--- config.mk ---
export PLATFORM = asap7
export DESIGN_NAME = pwm_gen_multi
export DESIGN_NICKNAME = d
export VERILOG_FILES = /design/src/rtl/pwm_gen_multi.sv
export SDC_FILE = /design/constraint.sdc
export NUM_CORES = 1
export LEC_CHECK = 0
export BUFFER_PORTS_ARGS = -buffer_cell BUFx4_ASAP7_75t_R
export CAP_MARGIN = 25
export CORE_ASPECT_RATIO = 1.5
export CORE_MARGIN = 1
export CORE_UTILIZATION = 55
export CORNER = BC
export CTS_CLUSTER_DIAMETER = 5
export CTS_CLUSTER_SIZE = 12
export DETAILED_ROUTE_END_ITERATION = 12
export HOLD_SLACK_MARGIN = 10.0
export PLACE_DENSITY = 0.87
export SLEW_MARGIN = 25
export SYNTH_ARGS = -nofsm -noshare
export SYNTH_HDL_FRONTEND = slang
export SYNTH_SLANG_ARGS = --single-unit
--- constraint.sdc ---
# times in ps, capacitances in fF
create_clock -name clk -period 370 [get_ports clk]
set_input_delay 92.5 -clock clk [delete_from_list [all_inputs] [get_ports clk]]
set_output_delay 92.5 -clock clk [all_outputs]
set_load 5 [all_outputs]
--- src/rtl/pwm_gen_multi.sv ---
// pwm_gen_multi: N-channel complementary PWM with dead time, edge/center
// aligned counting and a double-buffered duty update path.

// Per-channel dead-time inserter: both gates drop on a raw edge, the new
// side asserts once raw has stayed put for the loaded dead time.
module pwm_gen_multi_dt #(
    parameter int DT_WIDTH = 8
) (
    input  logic                clk,
    input  logic                rst,
    input  logic                enable,
    input  logic                raw,
    input  logic [DT_WIDTH-1:0] dt,
    output logic                hi,
    output logic                lo
);
    logic                r_raw_q;
    logic [DT_WIDTH-1:0] r_dcnt;
    logic                r_hi;
    logic                r_lo;

    // raw edge tracking, dead-time countdown and gate registers
    always_ff @(posedge clk) begin
        if (rst) begin
            r_raw_q <= 1'b0;
            r_dcnt  <= '0;
            r_hi    <= 1'b0;
            r_lo    <= 1'b0;
        end else if (!enable) begin
            // track raw silently so re-enable does not look like an edge
            r_raw_q <= raw;
            r_dcnt  <= '0;
            r_hi    <= 1'b0;
            r_lo    <= 1'b0;
        end else if (raw != r_raw_q) begin
            r_raw_q <= raw;
            if (dt == '0) begin
                r_dcnt <= '0;
                r_hi   <= raw;
                r_lo   <= !raw;
            end else begin
                r_dcnt <= dt;
                r_hi   <= 1'b0;
                r_lo   <= 1'b0;
            end
        end else if (r_dcnt != '0) begin
            r_dcnt <= r_dcnt - 1'b1;
            if (r_dcnt == DT_WIDTH'(1)) begin
                r_hi <= r_raw_q;
                r_lo <= !r_raw_q;
            end
        end else begin
            r_hi <= r_raw_q;
            r_lo <= !r_raw_q;
        end
    end

    assign hi = r_hi;
    assign lo = r_lo;
endmodule

module pwm_gen_multi #(
    parameter int N_CH      = 3,
    parameter int CNT_WIDTH = 19,
    parameter int DT_WIDTH  = 8
) (
    input  logic                      clk,
    input  logic                      rst,
    input  logic                      enable,
    input  logic                      mode,
    input  logic [CNT_WIDTH-1:0]      period_top,
    input  logic [DT_WIDTH-1:0]       deadtime,
    input  logic [N_CH*CNT_WIDTH-1:0] duty_in,
    input  logic                      valid,
    output logic                      ready,
    output logic [N_CH-1:0]           pwm_hi,
    output logic [N_CH-1:0]           pwm_lo,
    output logic                      period_start
);
    logic [CNT_WIDTH-1:0]            r_cnt;
    logic                            r_dir_dn;
    logic                            r_run;
    logic [CNT_WIDTH-1:0]            r_top;
    logic                            r_mode;
    logic [DT_WIDTH-1:0]             r_dt;
    logic [N_CH-1:0][CNT_WIDTH-1:0]  r_duty;
    logic [N_CH-1:0][CNT_WIDTH-1:0]  r_shadow;
    logic                            r_pending;
    logic                            r_pstart;

    logic [CNT_WIDTH-1:0]            w_cnt_nxt;
    logic                            w_dir_dn_nxt;
    logic                            w_wrap;
    logic [N_CH-1:0]                 w_raw;

    // counter next state; r_run delays the first count after enable so the
    // opening cnt==0 cycle is a full period-start cycle
    always_comb begin
        w_cnt_nxt    = '0;
        w_dir_dn_nxt = 1'b0;
        if (enable && r_run && r_top != '0) begin
            if (!r_mode) begin
                w_cnt_nxt = (r_cnt >= r_top) ? '0 : r_cnt + 1'b1;
            end else if (!r_dir_dn) begin
                if (r_cnt >= r_top) begin
                    w_cnt_nxt    = r_top - 1'b1;
                    w_dir_dn_nxt = 1'b1;
                end else begin
                    w_cnt_nxt = r_cnt + 1'b1;
                end
            end else if (r_cnt > CNT_WIDTH'(1)) begin
                w_cnt_nxt    = r_cnt - 1'b1;
                w_dir_dn_nxt = 1'b1;
            end
        end
        // every period starts counting up
        if (w_cnt_nxt == '0) w_dir_dn_nxt = 1'b0;
        w_wrap = (w_cnt_nxt == '0);
    end

    // counter, active period config and period_start flag
    always_ff @(posedge clk) begin
        if (rst) begin
            r_cnt    <= '0;
            r_dir_dn <= 1'b0;
            r_run    <= 1'b0;
            r_top    <= '0;
            r_mode   <= 1'b0;
            r_dt     <= '0;
            r_pstart <= 1'b0;
        end else begin
            r_cnt    <= w_cnt_nxt;
            r_dir_dn <= w_dir_dn_nxt;
            r_run    <= enable;
            r_pstart <= enable && w_wrap;
            if (w_wrap) begin
                r_top  <= period_top;
                r_mode <= mode;
                r_dt   <= deadtime;
            end
        end
    end

    // shadow buffer: capture when empty, promote to active at a wrap
    always_ff @(posedge clk) begin
        if (rst) begin
            r_duty    <= '0;
            r_shadow  <= '0;
            r_pending <= 1'b0;
        end else begin
            if (w_wrap && r_pending) begin
                r_duty    <= r_shadow;
                r_pending <= 1'b0;
            end
            if (valid && !r_pending) begin
                r_shadow  <= duty_in;
                r_pending <= 1'b1;
            end
        end
    end

    genvar ch;
    generate
        for (ch = 0; ch < N_CH; ch++) begin : g_ch
            assign w_raw[ch] = (r_cnt < r_duty[ch]);
            pwm_gen_multi_dt #(.DT_WIDTH(DT_WIDTH)) u_dt (
                .clk    (clk),
                .rst    (rst),
                .enable (enable),
                .raw    (w_raw[ch]),
                .dt     (r_dt),
                .hi     (pwm_hi[ch]),
                .lo     (pwm_lo[ch])
            );
        end
    endgenerate

    assign ready        = !r_pending;
    assign period_start = r_pstart;
endmodule

# Yosys cells after proc, flatten, opt, wreduce, memory -nomap -nowiden
# Index checks and enable logic that the tools add are counted.
op_classes:
  add_sub_neg: 6
  magnitude_cmp: 5
  eq_ne: 12
  n_reduce_logical: 24
  mux: 48
  bitwise: 3
op_table:
  columns: ["op", "n"]
  rows:
  - ["$mux 19", 6]
  - ["$lt 19x19->1", 3]
  - ["$mux 8", 7]
  - ["$sub 19x1->19 const B", 2]
  - ["$mux 1", 35]
  - ["$eq 8x1->1 const B", 3]
  - ["$reduce_bool 8->1", 3]
  - ["$sub 8x1->8 const B", 3]
  - ["$add 19x1->19 const B", 1]
  - ["$ge 19x19->1", 1]
  - ["$gt 19x1->1 const B", 1]
  - ["$logic_not 19->1", 1]
  - ["$reduce_bool 19->1", 1]
  - ["$ne 3x2->1 const B", 3]
  - ["$logic_not 8->1", 1]
  - ["$reduce_bool 2->1", 4]
  - ["$logic_not 1->1", 7]
  - ["$ne 2x1->1 const B", 3]
  - ["$logic_and 1x1->1", 5]
  - ["$reduce_or 4->1", 1]
  - ["$ne 1x1->1", 3]
  - ["$not 1->1", 3]
  - ["$reduce_or 2->1", 1]
word_totals:
  register_bits: 198
  out_inout_bits: 8

# Depth between registers and ports, before layout
# Gate-level depths: netlist of run 1.
depth:
  ltp_word: 9
  depth_mapped: 16

# By module
# A second synthesis of run 1 with hierarchy kept.
hier_totals:
  cells_unflattened: 1259
  hier_area_um2: 164.375
modules_own_cells:
  columns: ["module", "area_per_inst_um2", "instances", "cells_each"]
  rows:
  - ["pwm_gen_multi", 136.994, 1, 1047]
  - ["pwm_gen_multi_dt (g_ch[0].u_dt ...)", 9.287, 2, 73]
  - ["pwm_gen_multi_dt (g_ch[2].u_dt)", 8.806, 1, 66]

# Worst setup path after synthesis of run 1
# No wires, ideal clock.
synth_timing:
  path_type: "register to register"
  start: "register r_cnt[18]"
  end: "register r_dt[0]"
  t_arrival_ps: 398.5
  synth_period_minus_slack_ps: 408.6
  required_ps: 359.9
  path_stages_with_launch: 17
  setup_slack_ps: -38.6
  path_buffers: 4
  cell_sequence: "DFFHQNx1 > BUFx2 > XNOR2x2 > OA211x2 > AND4x1 > AO221x1 > AOI211x1 > AND3x1 > BUFx2 > AO221x1 > AO211x2 > OR5x1 > AND2x2 > BUFx2 > BUFx2 > OR4x1 > OA211x2"
synth_between:
  elab_chain_cells: 6
synth_rtl:
  columns: ["element", "line", "rtl"]
  rows:
  - ["start: declaration", "80", "logic [CNT_WIDTH-1:0] r_cnt;"]
  - ["start signal: assignment", "132", "r_cnt <= w_cnt_nxt;"]
  - ["$add 19x1->19 (tied with other cells)", "103, 109", null]
  - ["$mux 19, on equally long branches", "105, 111", null]
  - ["$mux 19", "104", "end else if (!r_dir_dn) begin"]
  - ["$mux 19 *", "102", "if (!r_mode) begin"]
  - ["$mux 19 *", "101", "if (enable && r_run && r_top != '0) begin"]
  - ["$logic_not 19->1 *", "118", "w_wrap = (w_cnt_nxt == '0);"]
  - ["end signal: assignment", "139", "r_dt <= deadtime;"]
  - ["end: declaration", "85", "logic [DT_WIDTH-1:0] r_dt;"]
# Mark *: on every way between the ends. The rest lies on a longest branch, timed or not.
# A chain may end at the register's enable or synchronous reset.

# Worst setup path in the final report of run 1
layout_timing:
  start: "register r_cnt[17]"
  end: "register r_duty[35] in the netlist's numbering"
layout_between:
  elab_chain_cells: 7
layout_rtl:
  columns: ["element", "line", "rtl"]
  rows:
  - ["$add 19x1->19 (tied with other cells)", "103, 109", null]
  - ["$mux 19, on equally long branches", "105, 111", null]
  - ["$mux 19", "104", null]
  - ["$mux 19 *", "102", null]
  - ["$mux 19 *", "101", null]
  - ["$logic_not 19->1 *", "118", null]
  - ["$logic_and 1x1->1 *", "151", "if (w_wrap && r_pending) begin"]
  - ["end signal: assignment", "152", "r_duty <= r_shadow;"]
  - ["end: declaration", "86", "logic [N_CH-1:0][CNT_WIDTH-1:0] r_duty;"]
# Marks and branches as above.

==> impl_results.md, run 1 <==
- Unrepaired setup endpoints after global routing: true
- Hold wc startpoint: g_ch[2].u_dt.hi
- Reg2reg end: r_duty[35]
- Fmax: 2.47 GHz
- CTS Sinks: 198
- Setup TNS: -2545 ps
- Hpwl dp: 2870 um
- Synth warn: 1
- Cell-internal power: 1.64 mW
- Worst-path cell chain: XNOR2x2, OA211x2, AND4x1, BUFx3, NAND3x2, OR3x1, BUFx3, AND3x1, AO221x1, AO211x2, OR5x1, AND2x4, OR4x2, BUFx6f, AOI211x1
- Root Buffer: BUFx4
- Worst setup margin: -34.1 ps
- RR Startpoint: r_cnt[17]
- Final GP Congestion: 0.668
- Mapped Cells: 1206
- Crit path buf inv count: 3
- Starting Density: 0.560
- DR pass1 iterations: 4
- Relative slew slack: 0.302
- Tightest Pin Transition: 223 ps
- CP Launch Type: flip-flop
- Filler instances: 1250
- Final hold slack: 36.2 ps
- Violated checks: setup timing
- Worst-path maximum fanout: 8
- Pins Over Slew Limit: 0
- Post-Place Cells: 1499
- P&R area growth vs syn: 20.0%
- Final global-route overflow total: 0
- Gr usage total: 0.131
- First-pass GRT wire length: 6130 um
- Number of register bits inferred by synthesis: 198
- Finished Cell Area: 196 um^2
- Switching Share: 0.295
- Net count after synthesis: 1295
- Crit-path most repeated cell: BUFx3
- Outcome: finished, violations left
- Final period utilization: 1.09
- Clk_skew: 8.63 ps
- Worst hold path class: flip-flop to flip-flop
- Rows: 77
- TritonCTS buffer count: 17
- Synthesized area per cell: 0.135 um^2
- Slowest library cell on the worst path: OR4x2
- Async SR Flop Fraction: 0
- CTS tree: done
- Hold EP: g_ch[2].u_dt.hi
- Remaining DRCs: 0
- Max Cap Violations: 0
- R2R cell count: 15
- Ports: 97
- Non-Filler Instances: 1562
- Mapped Area: 163 um^2
- Clock Pin Slew Worst Setup and Hold Paths: 15 ps
- Total power: 2.32 mW
- N_diodes: 0
- Area of the multi-input gates: 94.1 um^2
- Synth unique cells: 40
- Die W: 16.1 um
- Seq/Total Area, Yosys: 0.354
- Hold Path Cell Cnt: 1
- Final ANT Viol Nets: 0
- Static leakage: 140 nW
- Register area: 57.7 um^2
- CP arrival: 455 ps
- Skew-Pair Late Insertion Delay: 70 ps
- Die Ht: 23.1 um
- Vias in the first global route: 12000
- Post-layout util: 0.672
- Combinational Power Share: 0.280
- CTS H-tree depth: 4
- Worst R2R Setup Slack: -34 ps
- NetSw: 0.687 mW
- I/O Buffers: 96
- Vias: 12700
- Final Hold Viols: 0
- Pwr/cell area: 11900 mW/mm^2
- Largest net degree at the start of global routing: 58
- Largest delay share family, worst path: simple AND/OR/NAND/NOR gates
- Nets: 1484
- Sequential Power Share: 0.422
- Pre-CTS worst setup slack: -27.4 ps
- Clk network pwr share: 0.298
- Share of post-route cells with drive strength above 1: 0.446
- Final min period: 404 ps
- Worst vdd ir: 5.05 mV
- Via-per-instance ratio: 8.14
- Critical Path Max Stage Delay: 47 ps
- Total die area: 371 um^2
- Crit. End Element: flip-flop
- Final setup fails: 88
- Main synth FF type: DFFHQNx1
- Final WL: 4080 um
- Clk buf depth: 2
- CORE AREA: 291 um^2
- First DRT Iteration DRCs: 372
- Critical path required time: 421 ps
- Kind of critical path: flip-flop to flip-flop
- DR WL/cell: 2.61 um
- DP Area: 184 um^2
[repair_timing]
action	in CTS	in global routing
gates cloned	17	2
hold buffers	0	0
pin swaps	18	18
endpoints found under the setup margin	88	88
setup buffers	7	6
resized for setup	42	7
hold endpoints to repair	0	0
[worst reg2reg max path: cells and delay by family (launching register included)]
| kind | cells | stage delay [ps] |
|---|---|---|
| AND/OR/NAND/NOR | 7 | 183 |
| AO/OA/AOI/OAI | 4 | 79 |
| buffers and inverters | 3 | 64 |
| flip-flops | 1 | 41 |
| XOR/XNOR | 1 | 23 |
[cell families after synthesis]
| logic type | synth area share |
|---|---|
| simple gates | 0.220 |
| compound gates | 0.278 |
| flops | 0.354 |
| buf+inv | 0.0730 |
| xor+xnor | 0.0631 |
| fa+ha+maj | 0.0121 |
[layer usage]
layer	GRT usage	routed length, um	share of wire
M2	0.246	1200	0.29
M3	0.294	2210	0.54
M4	0.0278	410	0.10
M5	0.0625	240	0.059
M6	0	0	0
M7	0.00273	20	0.0049
[flip-flops by register name, summed over array words and instances, names as in the netlist]
name	flops
g_ch.u_dt.r_dcnt	24
r_cnt	19
r_dt	8
r_mode	1
r_pending	1
r_duty	57
r_top	19
period_start	1
g_ch.u_dt.hi	3
r_shadow	57
r_run	1
r_dir_dn	1
g_ch.u_dt.lo	3
g_ch.u_dt.r_raw_q	3
[worst max-delay path by stage]
| stage | start | slack, ps | cells after the start | end |
|---|---|---|---|---|
| floorplan | r_cnt[2] | -30 | 15 | r_dt[0] |
| global placement | r_top[10] | -24 | 13 | r_duty[35] |
| detailed placement | r_top[10] | -27 | 14 | r_duty[5] |
| CTS | r_cnt[18] | -24 | 16 | r_duty[7] |
| global route | r_cnt[18] | -37 | 16 | r_duty[35] |
| finish | r_cnt[17] | -34 | 15 | r_duty[35] |
[layout make-up]
class | instances | share of cell area
tap | 154 | 0.0230
timing repair buffer | 280 | 0.151
clock buffer | 24 | 0.0238
clock inverter | 8 | 0.00768
multi-input combinational | 818 | 0.481
inverter | 80 | 0.0181
sequential | 198 | 0.295
[power by group through the flow]
stage               Sequential, mW  Clock (mW)  Combinational, mW
CTS                          0.980       0.691              0.638
finish                       0.981       0.692              0.651
global placement              1.00           0              0.598
detailed placement            1.00           0              0.606
floorplan                    0.992           0              0.506
global route                 0.985       0.716              0.671
[synthesized netlist by cell type (19+ instances only)]
master / number / area, um^2
INVx1: 79 / 3.46
AND3x1: 49 / 4.29
OA21x2: 29 / 2.96
AOI211x1: 61 / 10.7
DFFHQNx1: 198 / 57.7
OA211x2: 117 / 13.6
NOR2x1: 34 / 2.97
OAI21x1: 19 / 2.22
AND2x2: 49 / 4.29
AO21x1: 38 / 3.32
NAND2x1: 92 / 8.05
XNOR2x2: 55 / 8.82
AOI21x1: 33 / 3.85
BUFx2: 103 / 7.51
AND4x1: 76 / 7.76
OR3x1: 20 / 1.75
OR4x1: 33 / 3.37
[placed cells by master, fill, tap and decap left out, drive strengths merged, types with 11 or more instances in the layout]
cell / netlist / layout
AND3: 49 / 49
NOR2: 34 / 34
OAI21: 19 / 19
OR2: 16 / 16
BUF: 111 / 304
DFFHQN: 198 / 198
OA211: 117 / 117
AND4: 76 / 76
AOI21: 33 / 33
OR4: 33 / 34
XNOR2: 56 / 56
AO21: 38 / 38
AOI211: 61 / 61
AND2: 49 / 49
INV: 80 / 85
AO32: 11 / 11
OA21: 29 / 29
MAJ: 15 / 15
OR3: 20 / 20
NAND2: 92 / 92
Power figures use the tool's default switching activity.
==> run 2, diff against run 1 <==
- ABC_AREA: not set -> 1
- CAP_MARGIN: 25 -> 30
- PLACE_DENSITY: 0.87 -> 0.86
==> impl_results.md, run 2 <==
- Outcome: finished, violations left
- Violated checks: setup timing
- Clock Pin Slew Worst Setup and Hold Paths: 13 ps (about the same)
- Gr usage total: 0.112 (-0.0185)
- Seq/Total Area, Yosys: 0.296 (-0.0584)
- Critical Path Max Stage Delay: 45 ps (-3 ps)
- Largest delay share family, worst path: simple AND/OR/NAND/NOR gates
- Final Hold Viols: 0 (unchanged)
- CTS H-tree depth: 4 (unchanged)
- Reg2reg end: r_duty[49]
- Final WL: 4070 um (-0.37%)
- Most frequent cells in the layout: DFFHQNx1, NAND2x1, NOR2x1
- Final global-route overflow total: 0 (unchanged)
- Number of register bits inferred by synthesis: 198 (unchanged)
- Pwr/cell area: 15600 mW/mm^2 (+32%)
- Critical path required time: 427 ps (+6 ps)
- Hold wc startpoint: r_dt[7]
- CORE AREA: 352 um^2 (+21%)
- Worst R2R Setup Slack: -10 ps (+24 ps)
- Tightest Pin Transition: 162 ps (-61.8 ps)
- Pins Over Slew Limit: 0 (unchanged)
- First DRT Iteration DRCs: 199 (-47%)
- WL M4: 293 um (-29%)
- Worst setup margin: -10.1 ps (+24.1 ps)
- Clk_skew: 10.3 ps (+1.63 ps)
- Synth unique cells: 41 (+2.5%)
- Relative slew slack: 0.495 (+0.193)
- Die W: 17.4 um (+8.2%)
- Via-per-instance ratio: 6.96 (-15%)
- TritonCTS buffer count: 17 (unchanged)
- Net count after synthesis: 1657 (+28%)
- Hold EP: g_ch[2].u_dt.r_dcnt[7]
- CTS tree: done
- DR pass1 iterations: 4 (unchanged)
- Xor and xnor area share after synthesis: 0.0612 (-0.00187)
- Vias in the first global route: 12700 (+6.4%)
- Slowest library cell on the worst path: DFFHQNx1
- Filler instances: 1613 (+29%)
- Yosys top cell by area: DFFHQNx1
- Compound-Gate Fraction of Synth Area: 0.242 (-0.0359)
- First-pass GRT wire length: 6230 um (+1.7%)
- Unrepaired setup endpoints after global routing: true
- P&R area growth vs syn: 15.2%
- Simple-Gate Fraction of Synth Area: 0.302 (+0.0825)
- Final GP Congestion: 0.575 (-14%)
- Async SR Flop Fraction: 0 (unchanged)
- Worst-path maximum fanout: 9 (+1)
- Total power: 3.51 mW (+51%)
- Routed M3 length: 2360 um (+6.9%)
- Main synth FF type: DFFHQNx1
- Fmax: 2.63 GHz (+6.3%)
- Mapped Cells: 1568 (+30%)
- Skew-Pair Late Insertion Delay: 65 ps (-4 ps)
- CP arrival: 437 ps (-18 ps)
- Crit. End Element: flip-flop
- Dominant cell by count in the synthesized netlist: DFFHQNx1
- Final setup fails: 73 (-17%)
- Vias: 13300 (+4.4%)
- Mapped Area: 195 um^2 (+20%)
- Die Ht: 25.1 um (+8.6%)
- Kind of critical path: flip-flop to flip-flop
- Worst-path cell chain: BUFx3, XNOR2x2, NAND2x2, NOR2x1, NAND2x2, NOR2x2, NAND2x2, NAND2x2, BUFx6f, NOR2x2, OAI21x1, AOI21x1, OAI21x1, NAND3x1, NOR2x2, NAND3x2, BUFx6f, BUFx4f, AND2x2, NOR2x2
- Adder-Cell Fraction of Synth Area: 0.00404 (-0.00804)
- Ports: 97 (unchanged)
- Crit path buf inv count: 4 (+1)
- Final ANT Viol Nets: 0 (unchanged)
- Synth warn: 1 (unchanged)
- CTS Sinks: 198 (unchanged)
- DRT M2 WL: 1300 um (+8.4%)
- Worst vdd ir: 7.46 mV (+48%)
- Synthesized area per cell: 0.124 um^2 (-7.9%)
- Pre-CTS worst setup slack: -1.64 ps (+25.8 ps)
- Biggest regs: r_duty x57, r_shadow x57, g_ch.u_dt.r_dcnt x24
- DR WL/cell: 2.13 um (-18%)
- CP Launch Type: flip-flop
- DP Area: 211 um^2 (+15%)
- Max Cap Violations: 0 (unchanged)
- Largest family of logic cells by synthesized area: simple AND/OR/NAND/NOR gates
- Hold Path Cell Cnt: 1 (unchanged)
- Final period utilization: 1.03 (-0.0651)
- Starting Density: 0.554 (-0.00614)
- Worst hold path class: flip-flop to flip-flop
- Total die area: 436 um^2 (+18%)
- Nets: 1814 (+22%)
- Static leakage: 157 nW (+12%)
- Clk buf depth: 2 (unchanged)
- Synth top area share: 0.296 (-0.0584)
- Rows: 85 (+10%)
- N_diodes: 0 (unchanged)
- Hpwl dp: 3070 um (+6.9%)
- R2R cell count: 20 (+5)
- Top post-synthesis cells by count: DFFHQNx1, NAND2x1, NOR2x1
- Final hold slack: 45.1 ps (+8.91 ps)
- CTS Hold Bufs: 0 (unchanged)
- Share of post-route cells with drive strength above 1: 0.373 (-0.0732)
- Remaining DRCs: 0 (unchanged)
- Finished Cell Area: 225 um^2 (+15%)
- RR Startpoint: r_top[5]
- Synth top area cells: DFFHQNx1, NAND2x1, NOR2x1
- Final min period: 380 ps (-24.1 ps)
- Root Buffer: BUFx8
- Largest net degree at the start of global routing: 63 (+8.6%)
- I/O Buffers: 96 (unchanged)
- Commonest non-fill, non-tap cell in the layout: DFFHQNx1
==> run 2: changes by cell type after synthesis, sizes merged, moves of 22 or more <==
cell	delta
XOR2	+44
AND4	-66
OR4	-27
AOI211	-58
AND2	+50
AND3	-22
NAND2	+110
INV	+95
OA211	-55
XNOR2	-34
NOR2	+190
OAI21	+107
AOI21	+75
==> run 2: repair_timing <==
item / 4_1_cts / 5_1_grt
pin swaps: 1 / 49
setup buffers: 2 / 22
gates resized for setup: 4 / 37
cloned: 0 / 6
setup endpoints to repair: 51 / 87
==> run 2: layout make-up <==
cell class / instances / area (um^2) / share of cell area
clock buffer: 21 / 6.05 / 0.0269
inverter: 175 / 8.02 / 0.0357
timing repair buffer: 241 / 24.6 / 0.110
tap: 170 / 4.96 / 0.0221
multi-input combinational: 1092 / 120 / 0.535
clock inverter: 11 / 3.03 / 0.0135
sequential: 198 / 57.8 / 0.257
==> run 2: worst max path at each step <==
stage | startpoint | to | slack (ps) | depth (start not counted)
2_1_floorplan | r_top[0] | r_duty[19] | 2 | 18
3_3_place_gp | r_top[5] | r_duty[2] | 2 | 18
3_5_place_dp | r_cnt[0] | r_duty[2] | -2 | 17
4_1_cts | r_top[8] | r_duty[18] | 0.3 | 20
5_1_grt | r_top[4] | r_duty[55] | -20 | 22
6_report | r_top[5] | r_duty[49] | -10 | 20
==> run 2: where the power goes <==
group | switching, mW | internal [mW]
Clock | 0.389 | 0.498
Combinational | 0.801 | 0.719
Sequential | 0.116 | 0.990
Total | 1.31 | 2.21
==> run 2: cell families after synthesis <==
family	count (synthesis)
buffers and inverters	279
DFF	198
AOI/OAI and AO/OA	412
adders and majority gates	6
and+or+nand+nor	599
xor gates and xnor gates	74
==> run 2: stage by stage <==
step | std cells | setup TNS, ps | utilization
after floorplan | 1568 | 0 | -
after global placement | 1846 | 0 | 0.599
after detailed placement | 1846 | -10.5 | 0.599
after CTS | 1880 | 0 | 0.626
after global routing | 1908 | -1110 | 0.638
final | 1908 | -374 | 0.638
==> run 2: per-layer routing <==
layer	vias to the layer above	part of all wire	track usage
M6	0	0	0
M1	5348	-	-
M5	0	0.027	0.0309
M3	626	0.58	0.268
M4	95	0.072	0.0217
M7	-	0	0
M2	7217	0.32	0.215
==> run 3, diff against run 2 <==
- CTS_CLUSTER_DIAMETER: 5 -> 30
- clock period: 370 -> 340 ps (I/O delays scaled with it)
==> impl_results.md, run 3 (same netlist as run 2, synthesis figures left out) <==
- Nets: 1889 (+4.1%)
- Hpwl dp: 3210 um (+4.6%)
- Worst hold path class: input port to flip-flop
- CORE AREA: 352 um^2 (unchanged)
- Pwr/cell area: 16800 mW/mm^2 (+7.7%)
- Final hold slack: 42.1 ps (-2.93 ps)
- DP Area: 219 um^2 (+3.9%)
- Unrepaired setup endpoints after global routing: true
- Pins Over Slew Limit: 0 (unchanged)
- Worst setup margin: -37.5 ps (-27.5 ps)
- Final min period: 378 ps (-2.53 ps)
- CTS tree: done
- Combinational Power Share: 0.452 (+0.019)
- Finished Cell Area: 235 um^2 (+4.7%)
- Relative slew slack: 0.662 (+0.167)
- NetSw: 1.49 mW (+14%)
- CTS Sinks: 198 (unchanged)
- Final period utilization: 1.11 (+0.0832)
- P&R area growth vs syn: 20.6%
- Crit. End Element: flip-flop
- DR WL/cell: 2.12 um (-0.42%)
- Violated checks: setup timing
- Die Ht: 25.1 um (unchanged)
- Final setup fails: 88 (+21%)
- DR pass1 iterations: 4 (unchanged)
- Outcome: finished, violations left
- Via-per-instance ratio: 6.89 (-1.1%)
- Cell-internal power: 2.47 mW (+12%)
- Switching Share: 0.376 (+0.00482)
- Largest net degree at the start of global routing: 57 (-9.5%)
- Final GP Congestion: 0.582 (+1.3%)
- CTS H-tree depth: 4 (unchanged)
- Tightest Pin Transition: 108 ps (-53.3 ps)
- Starting Density: 0.554 (unchanged)
- Commonest non-fill, non-tap cell in the layout: DFFHQNx1
- I/O Buffers: 96 (unchanged)
- Total power: 3.96 mW (+13%)
- CP arrival: 433 ps (-5 ps)
- Most frequent cells in the layout: DFFHQNx1, BUFx3, NOR2x1
- Worst-path maximum fanout: 13 (+4)
- Clock Pin Slew Worst Setup and Hold Paths: 12 ps (about the same)
- Final global-route overflow total: 0 (unchanged)
- TritonCTS buffer count: 17 (unchanged)
- CP Launch Type: flip-flop
- Final Hold Viols: 0 (unchanged)
- Final ANT Viol Nets: 0 (unchanged)
- Vias in the first global route: 13300 (+4.4%)
- Clk buf depth: 2 (unchanged)
- First DRT Iteration DRCs: 207 (+4.0%)
- Kind of critical path: flip-flop to flip-flop
- Area of the multi-input gates: 122 um^2 (+1.2%)
- Skew-Pair Late Insertion Delay: 64 ps (-2 ps)
- Vias: 13700 (+2.8%)
- Ports: 97 (unchanged)
- Remaining DRCs: 0 (unchanged)
- Clk network pwr share: 0.244 (-0.009)
- Filler instances: 1475 (-8.6%)
- Max Cap Violations: 0 (unchanged)
- Total die area: 436 um^2 (unchanged)
- Gr usage total: 0.121 (+0.00852)
- Share of post-route cells with drive strength above 1: 0.414 (+0.0414)
- N_diodes: 0 (unchanged)
- Static leakage: 171 nW (+9.2%)
- Worst vdd ir: 8.37 mV (+12%)
- Sequential Power Share: 0.305 (-0.010)
- Final WL: 4210 um (+3.5%)
- Root Buffer: BUFx8
- Die W: 17.4 um (unchanged)
- Biggest regs: r_duty x57, r_shadow x57, g_ch.u_dt.r_dcnt x24
- First-pass GRT wire length: 6690 um (+7.3%)
- Clk_skew: 7.36 ps (-2.90 ps)
- Rows: 85 (unchanged)
- Critical path required time: 395 ps (-32 ps)
- Fmax: 2.65 GHz (+0.67%)
- Register area: 57.9 um^2 (about the same)
## run 3: changes by cell type in the layout (fill, tap and decap cells not counted), moves of 5 or more
cell     previous run  this run
AND2x2             91        86
AND2x4              8        13
BUFx12f             2        14
BUFx3             109       177
BUFx4f              6         0
NAND2x1           188       163
NAND2x2            14        39
## run 3: path summary, 6_finish.rpt
path                 startpoint                endpoint  slack [ps]  cells past startpoint
setup / recovery       r_top[4]              r_duty[55]         -38                     21
hold / removal    period_top[3]                r_top[3]          42                      3
setup reg to reg       r_top[4]              r_duty[55]         -38                     21
hold reg to reg         r_dt[7]  g_ch[2].u_dt.r_dcnt[7]          47                      1
## run 3: layer usage
metal  GRT usage  up-vias  wire length [um]
M6             0        0                 0
M7             0        -                 0
M5        0.0381        0               174
M1             -     5493                 -
M4        0.0250      113               310
M2         0.227     7391              1320
M3         0.286      665              2400
## run 3: worst max-delay path: stages (launching register included)
cell	delay, ps
DFFHQNx2	53
BUFx6f	19
NOR2x2	8
NOR2x1	9
NAND2x1	12
NOR2x1	13
NAND2x2	14
NOR2x1	13
NAND2x2	16
NAND2x2	15
BUFx6f	18
NOR2x2	9
NOR2x1	9
AOI21x1	16
OAI21x1	12
NAND3x1	20
NOR2x2	16
NAND3x2	21
BUFx6f	22
BUFx12f	18
AND2x2	18
NOR2x2	8
## run 3: through the flow
step | setup slack (ps) | utilization | setup TNS (ps) | cells
2_1_floorplan | -20.8 | - | -1429 | 1568
3_3_place_gp | -34.3 | 0.622 | -2548 | 1919
3_5_place_dp | -38.6 | 0.622 | -2864 | 1919
4_1_cts | -24.8 | 0.666 | -1860 | 1981
5_1_grt | -42.5 | 0.668 | -3337 | 1983
6_report | -37.5 | 0.668 | -2705 | 1983
## run 3: repair_timing
item,in CTS,in global routing
gates cloned,9,0
pin swaps,31,16
setup buffers,21,2
resized for setup,67,8
setup endpoints to repair,88,88
endpoints found under the hold margin,0,0
hold buffers,0,0
## run 3: final cells by class
| type | instances | area share |
|---|---|---|
| Multi-Input combinational cell | 1091 | 0.517 |
| Sequential cell | 198 | 0.246 |
| Timing Repair Buffer | 317 | 0.141 |
| Inverter | 175 | 0.0347 |
| Clock buffer | 18 | 0.0236 |
| Tap cell | 170 | 0.0211 |
| Clock inverter | 14 | 0.0162 |
## run 3: power groups by stage
stage	clock network [mW]	logic, mW	registers [mW]
3_5_place_dp	0	1.67	1.23
2_1_floorplan	0	1.46	1.21
6_report	0.965	1.79	1.21
4_1_cts	0.968	1.77	1.21
5_1_grt	0.996	1.85	1.21
3_3_place_gp	0	1.65	1.23
